--- src/rtl/addr_arb_pkg.sv ---
// addr_arb_pkg: shared types and constants for the address register write-port arbiter.
// Holds the per-port FSM state enum, default sizing constants and an index-width helper.
package addr_arb_pkg;

   typedef enum logic {
      ARB_IDLE  = 1'b0,
      ARB_OWNED = 1'b1
   } arb_state_e;

   localparam int NREQ_DEF    = 4;
   localparam int AW_DEF      = 16;
   localparam int MAXHOLD_DEF = 8;

   // Bits needed to index v distinct values; never less than 1.
   function automatic int clog2(input int v);
      int r;
      r = 0;
      while ((1 << r) < v) begin
         r = r + 1;
      end
      return (r < 1) ? 1 : r;
   endfunction

endpackage

--- src/rtl/addr_port_arbiter_rr_pick.sv ---
// rr_pick: combinational round-robin picker.
// Ports: cand_i (candidate mask), ptr_i (search start) -> valid_o (any candidate), idx_o (winner).
module rr_pick
   import addr_arb_pkg::*;
#(
   parameter int NREQ = NREQ_DEF
) (
   input  logic [NREQ-1:0]        cand_i,
   input  logic [clog2(NREQ)-1:0] ptr_i,
   output logic                   valid_o,
   output logic [clog2(NREQ)-1:0] idx_o
);

   localparam int IW = clog2(NREQ);

   always_comb begin
      int j;
      valid_o = 1'b0;
      idx_o   = '0;
      j       = 0;
      for (int k = 0; k < NREQ; k++) begin
         j = int'(ptr_i) + k;
         if (j >= NREQ) begin
            j = j - NREQ;
         end
         if (!valid_o && cand_i[j]) begin
            valid_o = 1'b1;
            idx_o   = IW'(j);
         end
      end
   end

endmodule

--- src/rtl/addr_port_arbiter.sv ---
// addr_port_arbiter: grants NREQ requesters onto write ports A and B of the address register.
// Inputs: clock_i, reset_n_i (sync, active low), req_i, lock_i, addr_i (flattened, AW per requester).
// Outputs: gntA_o/gntB_o (registered one-hot owners), addrInA_o/wrenA_o, addrInB_o/wrenB_o, busy_o.
// Build option ADDR_ARB_TIMEOUT_EN: force re-arbitration after MAXHOLD owned cycles.
module addr_port_arbiter
   import addr_arb_pkg::*;
#(
   parameter int NREQ    = NREQ_DEF,
   parameter int AW      = AW_DEF,
   parameter int MAXHOLD = MAXHOLD_DEF
) (
   input  logic             clock_i,
   input  logic             reset_n_i,
   input  logic [NREQ-1:0]  req_i,
   input  logic [NREQ-1:0]  lock_i,
   input  logic [NREQ*AW-1:0] addr_i,
   output logic [NREQ-1:0]  gntA_o,
   output logic [NREQ-1:0]  gntB_o,
   output logic [AW-1:0]    addrInA_o,
   output logic             wrenA_o,
   output logic [AW-1:0]    addrInB_o,
   output logic             wrenB_o,
   output logic             busy_o
);

   localparam int IW = clog2(NREQ);
   localparam logic [NREQ-1:0] ONE = NREQ'(1);

   arb_state_e      st_a_q, st_a_d;
   arb_state_e      st_b_q, st_b_d;
   logic [IW-1:0]   own_a_q, own_a_d;
   logic [IW-1:0]   own_b_q, own_b_d;
   logic [IW-1:0]   ptr_a_q, ptr_a_d;
   logic [IW-1:0]   ptr_b_q, ptr_b_d;
   logic [NREQ-1:0] gnt_a_q, gnt_a_d;
   logic [NREQ-1:0] gnt_b_q, gnt_b_d;

   logic            own_a, own_b;
   logic            arb_a, arb_b;
   logic            tmo_a, tmo_b;
   logic            new_a, new_b;
   logic            val_a, val_b;
   logic [IW-1:0]   idx_a, idx_b;
   logic [NREQ-1:0] cand_a, cand_b;

   function automatic logic [IW-1:0] ptr_inc(input logic [IW-1:0] i);
      return (i == IW'(NREQ - 1)) ? '0 : i + 1'b1;
   endfunction

   assign own_a = (st_a_q == ARB_OWNED);
   assign own_b = (st_b_q == ARB_OWNED);

   assign arb_a = !own_a || !lock_i[own_a_q] || tmo_a;
   assign arb_b = !own_b || !lock_i[own_b_q] || tmo_b;

   // A must skip B's current owner; a timed-out owner sits out one round.
   always_comb begin
      cand_a = req_i;
      if (own_b) begin
         cand_a = cand_a & ~(ONE << own_b_q);
      end
      if (tmo_a) begin
         cand_a = cand_a & ~(ONE << own_a_q);
      end
   end

   rr_pick #(.NREQ(NREQ)) u_pick_a (
      .cand_i  (cand_a),
      .ptr_i   (ptr_a_q),
      .valid_o (val_a),
      .idx_o   (idx_a)
   );

   always_comb begin
      st_a_d  = st_a_q;
      own_a_d = own_a_q;
      ptr_a_d = ptr_a_q;
      new_a   = 1'b0;
      if (arb_a) begin
         if (val_a) begin
            st_a_d  = ARB_OWNED;
            own_a_d = idx_a;
            ptr_a_d = ptr_inc(idx_a);
            new_a   = 1'b1;
         end else begin
            st_a_d = ARB_IDLE;
         end
      end
      gnt_a_d = (st_a_d == ARB_OWNED) ? (ONE << own_a_d) : '0;
   end

   // B only has to avoid A's next owner; A's outgoing owner stays eligible.
   always_comb begin
      cand_b = req_i & ~gnt_a_d;
      if (tmo_b) begin
         cand_b = cand_b & ~(ONE << own_b_q);
      end
   end

   rr_pick #(.NREQ(NREQ)) u_pick_b (
      .cand_i  (cand_b),
      .ptr_i   (ptr_b_q),
      .valid_o (val_b),
      .idx_o   (idx_b)
   );

   always_comb begin
      st_b_d  = st_b_q;
      own_b_d = own_b_q;
      ptr_b_d = ptr_b_q;
      new_b   = 1'b0;
      if (arb_b) begin
         if (val_b) begin
            st_b_d  = ARB_OWNED;
            own_b_d = idx_b;
            ptr_b_d = ptr_inc(idx_b);
            new_b   = 1'b1;
         end else begin
            st_b_d = ARB_IDLE;
         end
      end
      gnt_b_d = (st_b_d == ARB_OWNED) ? (ONE << own_b_d) : '0;
   end

`ifdef ADDR_ARB_TIMEOUT_EN
   localparam int CW = clog2(MAXHOLD + 1);

   logic [CW-1:0] cnt_a_q, cnt_a_d;
   logic [CW-1:0] cnt_b_q, cnt_b_d;

   assign tmo_a = own_a && (cnt_a_q == CW'(MAXHOLD));
   assign tmo_b = own_b && (cnt_b_q == CW'(MAXHOLD));

   // Counter holds the number of owned cycles so far, including the current one.
   always_comb begin
      cnt_a_d = '0;
      cnt_b_d = '0;
      if (st_a_d == ARB_OWNED) begin
         cnt_a_d = new_a ? CW'(1) : cnt_a_q + 1'b1;
      end
      if (st_b_d == ARB_OWNED) begin
         cnt_b_d = new_b ? CW'(1) : cnt_b_q + 1'b1;
      end
   end

   always_ff @(posedge clock_i) begin
      if (!reset_n_i) begin
         cnt_a_q <= '0;
         cnt_b_q <= '0;
      end else begin
         cnt_a_q <= cnt_a_d;
         cnt_b_q <= cnt_b_d;
      end
   end
`else
   logic [31:0] unused_maxhold;
   logic        unused_new;

   assign unused_maxhold = 32'(MAXHOLD);
   assign unused_new     = new_a ^ new_b;
   assign tmo_a          = 1'b0;
   assign tmo_b          = 1'b0;
`endif

   always_ff @(posedge clock_i) begin
      if (!reset_n_i) begin
         st_a_q  <= ARB_IDLE;
         st_b_q  <= ARB_IDLE;
         own_a_q <= '0;
         own_b_q <= '0;
         ptr_a_q <= '0;
         ptr_b_q <= '0;
         gnt_a_q <= '0;
         gnt_b_q <= '0;
      end else begin
         st_a_q  <= st_a_d;
         st_b_q  <= st_b_d;
         own_a_q <= own_a_d;
         own_b_q <= own_b_d;
         ptr_a_q <= ptr_a_d;
         ptr_b_q <= ptr_b_d;
         gnt_a_q <= gnt_a_d;
         gnt_b_q <= gnt_b_d;
      end
   end

   assign gntA_o    = gnt_a_q;
   assign gntB_o    = gnt_b_q;
   assign wrenA_o   = own_a && req_i[own_a_q];
   assign wrenB_o   = own_b && req_i[own_b_q];
   assign addrInA_o = own_a ? addr_i[own_a_q*AW +: AW] : '0;
   assign addrInB_o = own_b ? addr_i[own_b_q*AW +: AW] : '0;
   assign busy_o    = own_a || own_b;

endmodule

--- config.mk ---
export PLATFORM = asap7
export DESIGN_NAME = addr_port_arbiter
export DESIGN_NICKNAME = d
export VERILOG_FILES = /design/src/rtl/addr_arb_pkg.sv /design/src/rtl/addr_port_arbiter_rr_pick.sv /design/src/rtl/addr_port_arbiter.sv
export SDC_FILE = /design/constraint.sdc
export NUM_CORES = 1
export LEC_CHECK = 0
export BUFFER_PORTS_ARGS = -buffer_cell BUFx2_ASAP7_75t_R
export CORE_MARGIN = 1.2
export CORE_UTILIZATION = 52
export CORNER = WC
export DETAILED_ROUTE_END_ITERATION = 10
export PLACE_DENSITY_LB_ADDON = 0.3
export SETUP_SLACK_MARGIN = 5.0
export SKIP_LAST_GASP = 1
export SYNTH_ARGS = -nofsm -noshare
export SYNTH_HDL_FRONTEND = slang
export SYNTH_HIERARCHICAL = 1
export SYNTH_MINIMUM_KEEP_SIZE = 0
export SYNTH_SLANG_ARGS = --single-unit
--- constraint.sdc ---
# times in ps, capacitances in fF
create_clock -name clock_i -period 1090 [get_ports clock_i]
set_input_delay 109 -clock clock_i [delete_from_list [all_inputs] [get_ports clock_i]]
set_output_delay 109 -clock clock_i [all_outputs]
set_load 2 [all_outputs]
==> results.yml, run 1 <==
run_status:
  outcome: "complete, no violations"
layout:
  drive_above_1_share_pct: 53.41
  diodes: 0
  fin_cells: 562
  nets: 573
  syn_to_final_growth_pct: 13.44
  fill_cells: 501
sta:
  fin_crit_ps: 862.4
  finClkSkew_ps: 7.723
  finalHoldViolCount: 0
  slew_violations: 0
  worstMarginPinSlew_ps: 219.0
  max_slew_margin_pct: 31.57
  totalNegativeSetupSlack_ps: 0
  rsz0062_at_grt: "no"
  setup_viol: 0
  min_period_over_period_pct: 79.12
  max_freq_ghz: 1.160
clock_tree:
  clockRootBuffer: "BUFx2"
  postCtsSetupRepairBufs: 0
  clock_latency_ps: 68
  clk_pin_slew_ps: 50
  htree_levels: 1
  ctsResizeCount: 0
  postCtsHoldBufs: 0
  numCtsBuffers: 3
  clock_path_buffers: 2
  clock_sinks: 18
  cts_tree: "done"
power_and_ir_drop:
  power.density_nw_per_um2: 3781
  finalPower_mw: 0.1791
  vdd_drop_max_uv: 942.5
  p_leak_nw: 513.2
route:
  drtIter0Drc: 77
  vias_per_cell: 6.950
  wire_per_inst_um: 1.827
  drtPass1Iterations: 4
  vias: 3906
  wl_mm: 1.027
  drc: 0
  final_antenna_net_count: 0
logic_synthesis:
  synth.top_cells.by_area: "OA211x2 21%, DFFHQNx1 13%, BUFx2 12%"
  seq_area_frac_synth_pct: 12.57
  synth_nets: 518
  synth_cell_types: 31
  synthCells: 444
  synth_top_area_share_pct: 21.23
  ys_ff_latch: 18
  syn-cell-area_um2: 41.76
  yosysTopAreaCell: "OA211x2"
  avgSynthCellArea_um2: 0.09405
  yosys_warnings: 34
global_route:
  grt_pass1_wl_mm: 1.618
  overflow: 0
  grt_usage_pct: 9.513
  grt_pass1_vias: 3680
  grt_max_degree: 42
floorplanning:
  die_w_um: 11.36
  core_um2: 76.98
  rows: 32
  die_y_um: 11.36
  num_io_pins: 117
  die_area_um2: 129.1
  start_util_pct: 54.24
placed_design:
  gp_congestion: 0.6070
  place_hpwl_um: 789.8
  placedCellCount: 558
  io_buffers: 116
worst_setup_path:
  worstSetupStartpointType: "flip-flop"
  cp-end-kind: "flip-flop"
  cp.required_ps: 1136
  crit_fanout: 18
  critical_path_class: "flip-flop to flip-flop"
  critPathArrivalTime_ps: 908
flow_run:
  drv_cap: 0
worst_hold_path:
  min_path_type: "flip-flop to flip-flop"
synth_stat cells:
master	count
XOR2x2	1
OR2x2	1
AO21x2	1
AO32x1	4
AND4x1	1
OA211x2	76
OA21x2	10
INVx2	2
AO22x2	1
OAI21x1	5
AOI211x1	1
AOI22x1	1
BUFx6f	4
OA22x2	1
DFFHQNx1	18
AO22x1	1
AND2x2	43
NAND2x1	49
INVx1	83
XNOR2x2	1
OAI22x1	1
AO21x1	40
AO221x1	3
AND3x1	7
BUFx2	66
AOI221x1	1
AND2x4	1
OR3x1	8
OR4x1	2
NOR2x1	7
AOI21x1	4
final timing paths:
check,from,end,slack (ps),depth (start not counted)
worst max-delay path,own_b$_SDFF_PN0_,gntB_o[0]$_SDFF_PP0_,228,15
worst min-delay path,ptr_a_q[0]$_SDFFE_PN0P_,ptr_a_q[0]$_SDFFE_PN0P_,86,1
worst max register to register,own_b$_SDFF_PN0_,gntB_o[0]$_SDFF_PP0_,228,15
worst min register to register,ptr_a_q[0]$_SDFFE_PN0P_,ptr_a_q[0]$_SDFFE_PN0P_,86,1
final cells by class:
cell class	count	area, µm²	share of cell area, %
Clock buffer	4	0.3353	0.7079
Inverter	85	3.747	7.910
Multi-Input combinational cell	271	27.37	57.77
Sequential cell	18	5.307	11.20
Tap cell	64	1.866	3.940
Timing Repair Buffer	120	8.748	18.47
stage by stage:
stage / cell area (µm²) / utilization, % / hold slack, ps / setup WS, ps
finish: 47.37 / 61.53 / 85.68 / 227.6
global route: 47.37 / 61.53 / 82.88 / 195.4
CTS: 47.37 / 61.53 / 85.01 / 236.4
detailed placement: 47.04 / 61.10 / 85.84 / 238.0
global placement: 47.04 / 61.10 / 85.74 / 257.5
floorplan: 41.76 / - / 82.49 / 278.0
worst max-delay path, stage by stage, from the launching register on:
cell and delay (ps):
DFFHQNx1 108, INVx1 91, AND2x2 68, INVx1 21, OA21x2 45, OR3x1 44
OA211x2 58, AOI21x1 43, AND3x1 45, INVx1 13, OA211x2 59, OR4x1 77
INVx1 28, AO221x1 53, OA22x2 47, AND3x1 37
cell usage in the layout, fill, tap and decap left out, types with 4 or more instances in the layout:
cell type and count:
AND2x2 43, AND3x1 7, AO21x1 40, AO32x1 4, AOI21x1 4, BUFx2 123, DFFHQNx1 14, DFFHQNx2 4
INVx1 83, NAND2x1 49, NOR2x1 7, OA211x2 76, OA21x2 10, OAI21x1 5, OR3x1 8
per-layer routing:
layer	track usage, %	vias to the layer above	wire [µm]
M1	-	1553	-
M2	18.93	1999	330
M3	19.49	270	492
M4	3.460	84	121
M5	4.372	0	83
M6	0	0	0
M7	0	-	0
registers in the layout (all words and copies together) (netlist names):
register and cells:
gntA_o 4, gntB_o 4, own_a_q 2, own_b_q 2, ptr_a_q 2, ptr_b_q 2
own_a 1, own_b 1
cell families (layout without fill, tap and decap cells):
| logic type | count (synthesis) | in the layout | share of synthesized area [%] |
|---|---|---|---|
| AND/OR/NAND/NOR | 119 | 119 | 25.17 |
| XOR/XNOR | 2 | 2 | 0.7682 |
| AO/OA/AOI/OAI | 150 | 150 | 39.59 |
| buffers and inverters | 155 | 209 | 21.89 |
| flip-flops | 18 | 18 | 12.57 |
power breakdown:
group / switching [mW] / internal, mW / total [mW] / leakage, nW
registers: 0.0117 / 0.0251 / 0.0369 / 52.5
logic: 0.0614 / 0.0721 / 0.134 / 456
clock network: 0.00471 / 0.00351 / 0.00823 / 4.71
total: 0.0778 / 0.101 / 0.179 / 513
(Power assumes the default switching activity.)
==> inputs of run 2 (changes only) <==
==> constraint.sdc (replaced) <==
# times in ps, capacitances in fF
create_clock -name clock_i -period 880 [get_ports clock_i]
set_input_delay 88 -clock clock_i [delete_from_list [all_inputs] [get_ports clock_i]]
set_output_delay 88 -clock clock_i [all_outputs]
set_load 2 [all_outputs]
==> run 2 against run 1 <==
Sequential power is 4% lower. Non-clock buffer count is 4 higher. Routed wire length is 2.0% higher. Utilization is 0.38 points higher. First-iteration DRC count is 130% higher. Register-to-register slack worse by 130 ps. Combinational power is 33% higher. Critical path type unchanged. Largest power group unchanged.
==> results.yml, run 2 (synthesis results as in run 1) <==
placed_design:
  io_buffers: 116
  gp_congestion: 0.5986
  placed_area_um2: 47.33
  dp_worst_setup_slack_ps: 114.5
  place_hpwl_um: 810.2
clock_tree:
  clk_pin_slew_ps: 51
  numCtsBuffers: 3
  clock_path_buffers: 2
  clock_latency_ps: 69
  clock_sinks: 18
  clockRootBuffer: "BUFx2"
  ctsResizeCount: 0
  htree_levels: 1
  postCtsHoldBufs: 0
  cts_tree: "done"
  postCtsSetupRepairBufs: 0
layout:
  nets: 577
  diodes: 0
  fill_cells: 470
  drive_above_1_share_pct: 53.78
  design_area_um2: 47.66
  syn_to_final_growth_pct: 14.14
  final_cell_mix: "127 x BUFx2, 83 x INVx1, 76 x OA211x2, 49 x NAND2x1, 43 x AND2x2"
  layout_commonest_cell: "BUFx2"
sta:
  rsz0062_at_grt: "no"
  finClkSkew_ps: 6.782
  fin_ws_ps: 100.7
  min_period_over_period_pct: 88.55
  holdWs_ps: 65.60
  max_freq_ghz: 1.283
  worstMarginPinSlew_ps: 252.6
  totalNegativeSetupSlack_ps: 0
  max_slew_margin_pct: 21.07
  fin_crit_ps: 779.3
  finalHoldViolCount: 0
  slew_violations: 0
  setup_viol: 0
floorplanning:
  die_area_um2: 129.1
  die_y_um: 11.36
  num_io_pins: 117
  rows: 32
  core_um2: 76.98
  die_w_um: 11.36
  start_util_pct: 54.24
route:
  wl_mm: 1.048
  final_antenna_net_count: 0
  vias: 3935
  drc: 0
  vias_per_cell: 6.952
  wire_per_inst_um: 1.852
  drtPass1Iterations: 6
  drtIter0Drc: 177
worst_hold_path:
  min_path_cells: 2
  min_path_type: "primary input to flip-flop"
global_route:
  grt_max_degree: 42
  grt_pass1_wl_mm: 1.633
  grt_usage_pct: 9.705
  overflow: 0
  grt_pass1_vias: 3759
worst_setup_path:
  r2r_setup_slack_ps: 101
  critPathArrivalTime_ps: 834
  reg2reg_depth: 16
  cp-end-kind: "flip-flop"
  cp.required_ps: 935
  crit_fanout: 5
  worstSetupStartpointType: "flip-flop"
  critical_path_class: "flip-flop to flip-flop"
power_and_ir_drop:
  seq_power_share_pct: 15.9
  power.density_nw_per_um2: 4694
  power_frac_clock_pct: 4.7
  pwr-share-comb_pct: 79.5
  p_leak_nw: 517.6
  intPower_mw: 0.1258
  vdd_drop_max_uv: 1160
  netSwitchingPower_mw: 0.09743
  swShare_pct: 43.55
flow_run:
  drv_cap: 0
run_status:
  outcome: "complete, no violations"
==> run 2: layout make-up <==
class	instances	area [µm²]	share of cell area [%]
multi-input cells	271	27.37	57.42
clock buffers	4	0.3353	0.7036
well taps	64	1.866	3.916
inverters	85	3.747	7.862
flip-flops and latches	18	5.307	11.13
repair buffers	124	9.040	18.97
==> run 2: through the flow <==
step           instances  util [%]  power, mW
2_1_floorplan        444         -     0.1984
3_3_place_gp         562     61.48     0.2113
3_5_place_dp         562     61.48     0.2134
4_1_cts              566     61.91     0.2235
5_1_grt              566     61.91     0.2335
6_report             566     61.91     0.2237
==> run 2: final timing paths <==
kind	startpoint	endpoint
setup / recovery	own_b_q[1]$_SDFF_PN0_	ptr_b_q[1]$_SDFFE_PN0P_
hold / removal	reset_n_i	gntB_o[1]$_SDFF_PP0_
setup reg to reg	own_b_q[1]$_SDFF_PN0_	ptr_b_q[1]$_SDFFE_PN0P_
hold reg to reg	ptr_a_q[0]$_SDFFE_PN0P_	ptr_a_q[0]$_SDFFE_PN0P_
==> run 2: power by group through the flow <==
stage	logic [mW]	registers, mW	clock network [mW]
floorplan	0.164	0.0344	0
global placement	0.175	0.0364	0
detailed placement	0.177	0.0365	0
CTS	0.177	0.0355	0.0105
global route	0.186	0.0359	0.0111
finish	0.178	0.0356	0.0104
==> run 2: critical path, cell delays in order (launching register included) <==
cell,delay [ps]
DFFHQNx2,113
NOR2x1,48
INVx1,31
OA21x2,46
INVx1,25
OAI21x1,17
AO32x1,51
AOI21x1,35
NAND2x1,32
OR3x1,49
OA211x2,61
OR3x1,45
OA211x2,59
AOI21x1,31
XNOR2x2,61
NAND2x1,15
OA211x2,43
==> run 2: routing by layer <==
layer / track usage, % / routed length (µm) / up-vias
M3: 19.64 / 502 / 281
M1: - / - / 1561
M6: 0 / 0 / 0
M5: 4.832 / 87 / 0
M4: 4.127 / 123 / 80
M2: 18.73 / 335 / 2013
M7: 0 / 0 / -
